==> config.mk <==
export PLATFORM = asap7
export DESIGN_NAME = data_mem_master
export DESIGN_NICKNAME = d
export VERILOG_FILES = /design/src/rtl/data_mem_master.sv
export SDC_FILE = /design/constraint.sdc
export NUM_CORES = 1
export LEC_CHECK = 0
export BUFFER_PORTS_ARGS = -buffer_cell BUFx2_ASAP7_75t_R
export CAP_MARGIN = 25
export CELL_PAD_IN_SITES_DETAIL_PLACEMENT = 1
export CELL_PAD_IN_SITES_GLOBAL_PLACEMENT = 2
export CORE_AREA = 1 1 12.7 12.9
export CORNER = BC
export DETAILED_ROUTE_END_ITERATION = 8
export DIE_AREA = 0 0 13.7 13.9
export GPL_TIMING_DRIVEN = 0
export PLACE_DENSITY = 0.77
export SYNTH_ARGS = -nofsm -noshare
export SYNTH_HDL_FRONTEND = slang
export SYNTH_SLANG_ARGS = --single-unit
==> constraint.sdc <==
# times in ps, capacitances in fF
create_clock -name clk -period 160 [get_ports clk]
set_input_delay 16 -clock clk [delete_from_list [all_inputs] [get_ports clk]]
set_output_delay 16 -clock clk [all_outputs]
set_load 0.5 [all_outputs]
==> src/rtl/data_mem_master.sv <==
// -----------------------------------------------------------------------------
// data_mem_master
//
// Load/store access controller between the execute stage and the processor's
// data memory. Accepts one request at a time, drives the memory strobes for
// 1+WAIT_CYCLES cycles, then returns a registered response.
//
// Handshakes: a transfer happens on a rising edge where valid && ready are
// both high. A source holds valid and its payload stable until that edge;
// ready never depends combinationally on valid.
//
// Optional feature macro: LSU_ADDR_CHECK_EN
//   defined   -> requests with req_addr >= MEM_DEPTH run the full access
//                timing with no memory strobes, return rdata=0 and resp_err=1
//   undefined -> no range check, resp_err is always 0 (memory aliases)
//
// Ports:
//   clk, rst_n          clock, synchronous active-low reset
//   req_valid/ready     request handshake
//   req_we              1 = store, 0 = load
//   req_addr/wdata      word address and store data
//   resp_valid/ready    response handshake
//   resp_rdata          load data (0 for stores / rejected accesses)
//   resp_err            out-of-range address flag
//   mem_access_addr     memory address (holds last latched value)
//   mem_write_data      memory write data (holds last latched value)
//   mem_write_en        single-cycle write strobe on the final access cycle
//   mem_read            read enable, high for every access cycle of a load
//   mem_read_data       combinational memory read data
//   dbg_state           current FSM state (0 IDLE, 1 ACCESS, 2 RESP)
// -----------------------------------------------------------------------------
module data_mem_master #(
    parameter int DATA_W      = 16,
    parameter int ADDR_W      = 16,
    parameter int MEM_DEPTH   = 8,
    parameter int WAIT_CYCLES = 0
) (
    input  logic              clk,
    input  logic              rst_n,
    input  logic              req_valid,
    output logic              req_ready,
    input  logic              req_we,
    input  logic [ADDR_W-1:0] req_addr,
    input  logic [DATA_W-1:0] req_wdata,
    output logic              resp_valid,
    input  logic              resp_ready,
    output logic [DATA_W-1:0] resp_rdata,
    output logic              resp_err,
    output logic [ADDR_W-1:0] mem_access_addr,
    output logic [DATA_W-1:0] mem_write_data,
    output logic              mem_write_en,
    output logic              mem_read,
    input  logic [DATA_W-1:0] mem_read_data,
    output logic [1:0]        dbg_state
);

    typedef enum logic [1:0] {
        ST_IDLE   = 2'd0,
        ST_ACCESS = 2'd1,
        ST_RESP   = 2'd2
    } state_t;

`ifdef LSU_ADDR_CHECK_EN
    localparam bit ADDR_CHECK = 1'b1;
`else
    localparam bit ADDR_CHECK = 1'b0;
`endif

    localparam logic [3:0]        WAIT_INIT = 4'(WAIT_CYCLES);
    localparam logic [ADDR_W-1:0] DEPTH_A   = ADDR_W'(MEM_DEPTH);

    state_t            r_state;
    state_t            w_next;
    logic              r_we;
    logic [ADDR_W-1:0] r_addr;
    logic [DATA_W-1:0] r_wdata;
    logic [DATA_W-1:0] r_rdata;
    logic [3:0]        r_cnt;
    logic              r_oor;
    logic              r_err;

    logic              w_req_oor;
    logic              w_accept;
    logic              w_final;

    // Constant-folds to 0 when the range check is compiled out.
    assign w_req_oor = ADDR_CHECK && (req_addr >= DEPTH_A);

    // Next state and all outputs; outputs decode registered state only.
    always_comb begin
        w_next          = r_state;
        w_accept        = 1'b0;
        w_final         = 1'b0;
        req_ready       = 1'b0;
        resp_valid      = 1'b0;
        mem_read        = 1'b0;
        mem_write_en    = 1'b0;
        mem_access_addr = r_addr;
        mem_write_data  = r_wdata;
        resp_rdata      = r_rdata;
        resp_err        = r_err;
        dbg_state       = r_state;
        case (r_state)
            ST_IDLE: begin
                req_ready = 1'b1;
                if (req_valid) begin
                    w_accept = 1'b1;
                    w_next   = ST_ACCESS;
                end
            end
            ST_ACCESS: begin
                // Final access cycle is the one where the wait counter is 0.
                w_final      = (r_cnt == 4'd0);
                mem_read     = !r_we && !r_oor;
                mem_write_en = r_we && !r_oor && w_final;
                if (w_final) begin
                    w_next = ST_RESP;
                end
            end
            ST_RESP: begin
                resp_valid = 1'b1;
                if (resp_ready) begin
                    w_next = ST_IDLE;
                end
            end
            default: begin
                w_next = ST_IDLE;
            end
        endcase
    end

    always_ff @(posedge clk) begin
        if (!rst_n) begin
            r_state <= ST_IDLE;
            r_we    <= 1'b0;
            r_addr  <= '0;
            r_wdata <= '0;
            r_rdata <= '0;
            r_cnt   <= 4'd0;
            r_oor   <= 1'b0;
            r_err   <= 1'b0;
        end else begin
            r_state <= w_next;
            if (w_accept) begin
                r_we    <= req_we;
                r_addr  <= req_addr;
                r_wdata <= req_wdata;
                r_cnt   <= WAIT_INIT;
                r_oor   <= w_req_oor;
            end else if (r_state == ST_ACCESS && r_cnt != 4'd0) begin
                r_cnt <= r_cnt - 4'd1;
            end
            // Response payload is captured once and then held through RESP.
            if (w_final) begin
                r_rdata <= (r_we || r_oor) ? '0 : mem_read_data;
                r_err   <= r_oor;
            end
        end
    end

endmodule

==> impl_metrics.ini, run 1 <==
[outcome]
status = finished, violations left
violations = setup timing

[die]
rows = 43
coreArea_um2 = 135
start_util_pct = 27.4
die-area_um2 = 190
die_w_um = 13.7
ios = 108
die_y_um = 13.9

[worst_setup_path]
cp.arrival_ps = 166
critPathCaptureType = primary output
cp.required_ps = 144
crit_chain = BUFx6f, NAND3x2, OR4x1, NOR2x1, BUFx3
cp-start-kind = register
crit_family = simple AND/OR/NAND/NOR gates
crit_fanout = 2
critPathKind = reg2out
cpMaxStageDelayCell = DFFHQNx1
crit_buf_inv = 2
critPathMaxStageDelay_ps = 42
cp.depth = 5
ff2ff_path_depth = 7

[cts]
h-tree-depth = 2
cts_max_path_buffers = 2
cts_tree = built
clock-root-buffer = BUFx4
clock_sinks = 55
cts_inserted_buffers = 5
clk_latency_ps = 46
clk_pin_slew_worst_paths_ps = 24

[placed_design]
dp_cells = 483
gp_congestion = 0.528
dpl.hpwl_um = 709
placed_area_um2 = 47.3
port_buffers = 106
dpl_worst_slack_ps = -4.81

[sta]
hold_viol_final = 0
slew_headroom_pct = 87.1
fin_crit_ps = 182
skew_ps = 3.70
fmax_mhz = 5490
rsz0062_at_grt = true
finalSetupViolations = 55
finalCritPeriodShare_pct = 114
worst_pin_slew_ps = 41.4
drv_slew = 0
setup_slack_ps = -22.2

[pwr]
total_power_mw = 1.25
vdd_ir_drop_max_mv = 5.41
p_leak_nw = 39.7
powerDensity_mw_per_mm2 = 21900

[run]
maxCapViolCount = 0

[logic_synthesis]
synthFlopType = DFFHQNx1
avgSynthCellArea_um2 = 0.127
yosysWarnings = 1
synth-seq-cells = 55
synthCells = 291
async_flop_share_pct = 0
ys_types = 27
syn_area_um2 = 37.1
syn-num-nets = 344
ys_seq_area_share_pct = 43.2

[final_layout]
layout.cells.non_filler = 584
layout_common_cells = 177 x BUFx2, 53 x DFFHQNx1, 51 x INVx1
stdcell_area_um2 = 57.3
drive_gt1_share_pct = 63.1
fillCellCount = 927
multi_input_area_um2 = 16.2
final_common_cell = BUFx2
diodes = 0
final_net_count = 550
regArea_um2 = 16.1
area_delta_synth_final_pct = 54.5
final_util_pct = 42.3

[routing]
avgRoutedWirePerCell_um = 1.80
drt-pass1-iter-count = 4
wl_m2_um = 416
routed_wl_um = 1050
drt_iter0_markers = 52
wl_m4_um = 58
m3_length_um = 504
avgViaCountPerCell = 5.65
postRouteAntennaNets = 0
vias = 3298
drc = 0

[min_path]
hp-class = in2reg
whs_path_depth = 3

[global_routing]
grt_overflow = 0
grt_pass1_wl_um = 1610
grt_use_total_pct = 6.50
grt_pass1_vias = 3371
grt_max_degree = 20
-- synth_stat cells, types with 4 or more instances --
library cell	instances	area [um^2]
BUFx6f	6	0.875
AND3x1	18	1.57
AO21x1	7	0.612
AND4x2	8	0.933
AO21x2	9	0.919
AOI21x1	4	0.467
AND4x1	10	1.02
OA211x2	33	3.85
AND2x2	19	1.66
INVx1	52	2.27
BUFx2	11	0.802
BUFx3	8	0.700
NAND2x1	35	3.06
DFFHQNx1	55	16.0
-- where the power goes --
part / internal, mW / switching [mW]
Sequential: 0.568 / 0.0241
Clock: 0.131 / 0.188
Combinational: 0.209 / 0.135
Total: 0.907 / 0.346
-- layer usage --
| metal | vias up | global-route usage (%) | share of wire, % |
|---|---|---|---|
| M7 | - | 0 | 0 |
| M6 | 0 | 0 | 0 |
| M5 | 0 | 3.28 | 6.9 |
| M4 | 72 | 1.93 | 5.5 |
| M3 | 162 | 13.2 | 48 |
| M2 | 1707 | 13.4 | 40 |
| M1 | 1357 | - | - |
-- logic make-up (layout without fill, tap and decap cells) --
group / count (synthesis) / after routing / synth area share, %
AOI/OAI and AO/OA: 56 / 56 / 17.5
buffers and inverters: 80 / 287 / 13.8
other: 1 / 1 / 0.118
DFF: 55 / 55 / 43.2
and+or+nand+nor: 99 / 99 / 25.4
-- worst min-delay path, stage by stage --
cell	delay (ps)
BUFx2	10
BUFx2	12
OA211x2	21
-- state kept, by name, indices dropped and copies added, names as in the netlist --
register,flops
resp_rdata,16
mem_write_data,16
dbg_state,2
r_cnt,4
mem_access_addr,16
r_we,1
-- repair_timing --
item / CTS / global route
cloned: 1 / 2
setup endpoints to repair: 11 / 34
gates resized for setup: 23 / 29
hold buffers: 59 / 8
pin swaps: 6 / 7
setup buffers: 17 / 11
hold endpoints to repair: 34 / 8
-- stage by stage --
stage	hold WS [ps]	setup TNS (ps)
finish	1.89	-573
global route	0.136	-862
CTS	0.0864	-295
detailed placement	36.8	-28.1
global placement	37.5	-13.4
floorplan	23.7	0
-- cell type report --
cell class                      instances  area share (%)
Timing Repair Buffer                  203            28.5
Tap cell                               86            4.38
Multi-Input combinational cell        155            28.3
Tie cell                                1          0.0763
Clock inverter                          2           0.407
Sequential cell                        55            28.0
Buffer                                 23            4.78
Clock buffer                            6            1.30
Inverter                               53            4.22
-- path summary, 6_finish.rpt --
kind	start	end	slack, ps
setup / recovery	r_cnt[0]	mem_write_en	-22
hold / removal	req_addr[2]	mem_access_addr[2]	2
setup reg to reg	r_cnt[0]	resp_rdata[2]	-20
hold reg to reg	r_cnt[3]	r_cnt[3]	50
Note: power is estimated with default switching activity, not from simulation.
==> run 2, diff against run 1 <==
--- a/config.mk
+++ b/config.mk
@@ -9,12 +9,12 @@
 export CAP_MARGIN = 25
 export CELL_PAD_IN_SITES_DETAIL_PLACEMENT = 1
 export CELL_PAD_IN_SITES_GLOBAL_PLACEMENT = 2
-export CORE_AREA = 1 1 12.7 12.9
+export CORE_AREA = 1 1 12.3 12.5
 export CORNER = BC
 export DETAILED_ROUTE_END_ITERATION = 8
-export DIE_AREA = 0 0 13.7 13.9
+export DIE_AREA = 0 0 13.3 13.5
 export GPL_TIMING_DRIVEN = 0
-export PLACE_DENSITY = 0.77
+export PLACE_DENSITY = 0.78
 export SYNTH_ARGS = -nofsm -noshare
 export SYNTH_HDL_FRONTEND = slang
 export SYNTH_SLANG_ARGS = --single-unit
==> constraint.sdc (replaced) <==
# times in ps, capacitances in fF
create_clock -name clk -period 185 [get_ports clk]
set_input_delay 18.5 -clock clk [delete_from_list [all_inputs] [get_ports clk]]
set_output_delay 18.5 -clock clk [all_outputs]
set_load 0.5 [all_outputs]
==> run 2 against run 1 <==
Effect of this change: largest cell class is now sequential cells; the flow now finishes without violations; clock-buffer cell count unchanged; sequential share of layout area is 3.4 points higher; final cell count shrank 9.4%; largest power group unchanged; first-iteration DRC count grew 1.9%.
==> impl_metrics.ini, run 2 (synthesis gave the netlist of run 1 again) <==
[outcome]
status = finished clean

[final_layout]
layout_common_cells = 150 x BUFx2, 53 x DFFHQNx1, 51 x INVx1
drive_gt1_share_pct = 58.4
area_delta_synth_final_pct = 37.8
final_common_cell = BUFx2
final_net_count = 497
diodes = 0
final_util_pct = 40.1

[die]
rows = 42
die_w_um = 13.3
coreArea_um2 = 127
start_util_pct = 29.1
die-area_um2 = 180
die_y_um = 13.5
ios = 108

[global_routing]
grt_use_total_pct = 6.28
grt_overflow = 0
grt_pass1_wl_um = 1450
grt_max_degree = 17
grt_pass1_vias = 3164

[sta]
finalCritPeriodShare_pct = 98.5
rsz0062_at_grt = true
drv_slew = 0
finalSetupViolations = 0
worst_pin_slew_ps = 32.4
hold_viol_final = 0
tns_ps = 0
fin_crit_ps = 182
slew_headroom_pct = 89.9
fmax_mhz = 5490
skew_ps = 2.63

[routing]
drt_iter0_markers = 53
vias = 2983
avgRoutedWirePerCell_um = 1.76
avgViaCountPerCell = 5.64
drc = 0
drt-pass1-iter-count = 3
postRouteAntennaNets = 0
routed_wl_um = 929

[worst_setup_path]
critPathCaptureType = primary output
crit_fanout = 2
cp.arrival_ps = 164
cp.required_ps = 167
cp-start-kind = register
critPathKind = reg2out

[min_path]
hp-class = in2reg

[pwr]
p_leak_nw = 32.8
powerDensity_mw_per_mm2 = 19200
vdd_ir_drop_max_mv = 6.94

[cts]
clock_sinks = 55
clk_pin_slew_worst_paths_ps = 22
cts_tree = built
clk_latency_ps = 44
h-tree-depth = 2
cts_inserted_buffers = 5
cts_max_path_buffers = 2
clock-root-buffer = BUFx4

[placed_design]
dpl.hpwl_um = 698
port_buffers = 106
gp_congestion = 0.523

[run]
maxCapViolCount = 0
[run 2: changes by cell type in the layout (fill, tap and decap cells not counted), moves of 2 or more]
cell     previous run  this run
AND2x2             17        19
AND2x4              2         0
BUFx12f             4         0
BUFx2             177       150
BUFx3              24        16
BUFx6f             20         6
INVx3               0         3
INVx6               2         0
[run 2: what timing repair did]
action / 4_1_cts / 5_1_grt
setup buffers: 6 / 3
hold buffers: 34 / 0
endpoints found under the setup margin: 2 / 3
gates resized for setup: 8 / 4
endpoints found under the hold margin: 34 / 0
pin swaps: 1 / 1
[run 2: worst max-delay path: stages, from the launching register on]
cell,delay [ps]
DFFHQNx1,41
BUFx6f,15
NAND3x2,6
OR4x1,34
NOR2x1,9
BUFx3,13
[run 2: layout make-up]
class | count | area, um^2
clock inverter | 2 | 0.146
sequential | 55 | 16.1
fill | 850 | 76.3
tap | 84 | 2.45
buffer | 24 | 2.33
inverter | 53 | 2.41
timing repair buffer | 149 | 11.0
tie | 1 | 0.0437
multi-input combinational | 155 | 16.0
clock buffer | 6 | 0.583
[run 2: layer usage]
metal  routed length [um]  share of wire (%)  track usage [%]
M2                    376                 40             13.2
M3                    428                 46             12.5
M4                     50                5.4             2.05
M5                     72                7.8             3.09
M6                      0                  0                0
M7                      0                  0                0
[run 2: worst paths after layout]
path,from,end,slack (ps),depth (start not counted)
max reg2reg,r_cnt[0],resp_rdata[6],9,6
min reg2reg,r_cnt[3],r_cnt[3],48,2
min,resp_ready,dbg_state[1],2,4
max,r_cnt[0],mem_write_en,3,5
[run 2: power breakdown]
part | leakage (nW) | internal, mW | total [mW] | switching [mW]
clock network | 0.522 | 0.0785 | 0.224 | 0.146
registers | 9.01 | 0.491 | 0.512 | 0.0204
logic | 23.3 | 0.140 | 0.243 | 0.103
total | 32.8 | 0.709 | 0.979 | 0.270
[run 2: metrics by stage]
stage / area, um^2 / power (mW) / instances / hold WS, ps / worst slack (ps)
final: 51.1 / 0.979 / 529 / 2.44 / 2.76
after global routing: 51.1 / 1.01 / 529 / 1.12 / -3.71
after CTS: 50.9 / 0.989 / 527 / 1.55 / -3.95
after detailed placement: 47.3 / 0.758 / 481 / 38.4 / 18.4
after global placement: 47.3 / 0.756 / 481 / 38.4 / 18.9
after floorplan: 37.1 / 0.675 / 291 / 26.2 / 31.0
==> run 3, diff against run 2 <==
--- a/config.mk
+++ b/config.mk
@@ -9,12 +9,12 @@
 export CAP_MARGIN = 25
 export CELL_PAD_IN_SITES_DETAIL_PLACEMENT = 1
 export CELL_PAD_IN_SITES_GLOBAL_PLACEMENT = 2
-export CORE_AREA = 1 1 12.3 12.5
+export CORE_AREA = 1 1 12.1 12.3
 export CORNER = BC
 export DETAILED_ROUTE_END_ITERATION = 8
-export DIE_AREA = 0 0 13.3 13.5
+export DIE_AREA = 0 0 13.1 13.3
 export GPL_TIMING_DRIVEN = 0
-export PLACE_DENSITY = 0.78
+export PLACE_DENSITY = 0.81
 export SYNTH_ARGS = -nofsm -noshare
 export SYNTH_HDL_FRONTEND = slang
 export SYNTH_SLANG_ARGS = --single-unit
==> run 3 against run 2 <==
Effect of this change: the run now ends with setup timing unresolved; flip-flop and latch count is the same; critical endpoint unchanged; via count grew 3.1%; wire length increased by 1.3%; sequential power is essentially flat; maximum frequency decreased by 2.0%; clock skew is 0.11 ps higher; total power is 11% higher; clock-buffer cell count increased by 2; setup slack got worse by 3.8 ps; combinational power rose by 2%; first-iteration DRC count shrank 32%.
==> impl_metrics.ini, run 3 (synthesis gave the netlist of run 1 again) <==
[outcome]
status = finished, violations left
violations = setup timing

[die]
die-area_um2 = 174
rows = 41
ios = 108
start_util_pct = 30.3
die_y_um = 13.3
coreArea_um2 = 123
die_w_um = 13.1

[cts]
cts_max_path_buffers = 2
clock-root-buffer = BUFx4
h-tree-depth = 2
clk_pin_slew_worst_paths_ps = 24
cts_tree = built
clk_latency_ps = 45
clock_sinks = 55
cts_inserted_buffers = 5

[sta]
worst_pin_slew_ps = 43.0
tns_ps = -1.04
hold_viol_final = 0
drv_slew = 0
fin_crit_ps = 186
skew_ps = 2.75
finalCritPeriodShare_pct = 101
hold_slack_ps = 2.19
finalSetupViolations = 1
fmax_mhz = 5380
setup_slack_ps = -1.04
slew_headroom_pct = 86.6
rsz0062_at_grt = true

[pwr]
powerDensity_mw_per_mm2 = 21000
vdd_ir_drop_max_mv = 7.48
p_leak_nw = 33.6

[worst_setup_path]
cp.required_ps = 167
critPathCaptureType = primary output
crit_fanout = 3
rr_endpoint = resp_rdata[9]
critPathKind = reg2out
cp.arrival_ps = 168
r2r_slack_ps = 10
ff2ff_path_depth = 6
r2r_start = r_cnt[0]
cp-start-kind = register

[global_routing]
grt_use_total_pct = 6.58
grt_max_degree = 20
grt_pass1_wl_um = 1470
grt_overflow = 0
grt_pass1_vias = 3220

[routing]
wl_m2_um = 354
drc = 0
wl_m4_um = 61
avgViaCountPerCell = 5.80
routed_wl_um = 941
m3_length_um = 443
vias = 3074
drt_iter0_markers = 36
drt-pass1-iter-count = 2
postRouteAntennaNets = 0
avgRoutedWirePerCell_um = 1.78

[final_layout]
drive_gt1_share_pct = 58.9
fillCellCount = 823
diodes = 0
area_delta_synth_final_pct = 39.7
regArea_um2 = 16.1
layout_common_cells = 151 x BUFx2, 53 x DFFHQNx1, 51 x INVx1
final_net_count = 500
multi_input_area_um2 = 16.1
final_common_cell = BUFx2
layout.cells.non_filler = 530

[run]
maxCapViolCount = 0

[placed_design]
dpl_worst_slack_ps = 18.3
port_buffers = 106
dp_cells = 479
dpl.hpwl_um = 697
gp_congestion = 0.534

[min_path]
hp-start = req_wdata[3]
whs_path_depth = 3
hold_path_end = mem_write_data[3]
hp-class = in2reg
[run 3: cell count changes in the layout (fill, tap and decap cells not counted)]
cell and change:
NOR2x1 -1, INVx3 -3, INVx2 +1, BUFx12 +1, BUFx4f -1, BUFx24 +1
BUFx2 +1, NOR2x2 +1, BUFx3 +3
[run 3: repair_timing]
action,4_1_cts,5_1_grt
setup buffers,6,6
gates cloned,0,1
pin swaps,1,1
endpoints found under the hold margin,34,0
resized for setup,9,1
hold buffers,34,0
setup endpoints to repair,2,2
[run 3: worst max-delay path, cell delays in order (launching register included)]
cell      delay [ps]
DFFHQNx1          41
BUFx6f            15
NAND3x2            7
OR4x1             37
NOR2x2             9
BUFx3             13
[run 3: final cells by class]
class	instances	area share, %
multi-input combinational	155	31.1
sequential	55	31.0
timing repair buffer	153	21.9
inverter	53	4.61
tap	82	4.61
buffer	23	4.28
clock buffer	8	2.42
tie	1	0.0844
[run 3: metrics by stage]
step	utilization, %	power (mW)	area [um^2]
after floorplan	-	0.675	37.1
after CTS	41.9	1.09	51.4
after global placement	38.5	0.756	47.2
after detailed placement	38.5	0.758	47.2
final	42.3	1.09	51.8
after global routing	42.3	1.12	51.8
[run 3: where the power goes]
part	switching, mW	total [mW]	internal [mW]
clock	0.148	0.328	0.180
sequential	0.0206	0.512	0.491
combinational	0.105	0.247	0.142
[run 3: how the worst max path moves through the flow]
stage	from	endpoint	slack, ps	cells past startpoint
6_report	r_cnt[0]	mem_write_en	-1	5
3_3_place_gp	r_cnt[0]	mem_write_en	19	7
5_1_grt	r_cnt[0]	mem_write_en	-8	5
4_1_cts	r_cnt[0]	mem_write_en	-5	6
2_1_floorplan	r_cnt[0]	resp_rdata[6]	31	5
3_5_place_dp	r_cnt[1]	mem_write_en	18	6
[run 3: layer usage]
| layer | share of wire (%) | GRT usage (%) |
|---|---|---|
| M2 | 38 | 13.0 |
| M3 | 47 | 13.1 |
| M4 | 6.5 | 2.13 |
| M5 | 8.6 | 4.11 |
| M6 | 0 | 0 |
| M7 | 0 | 0 |
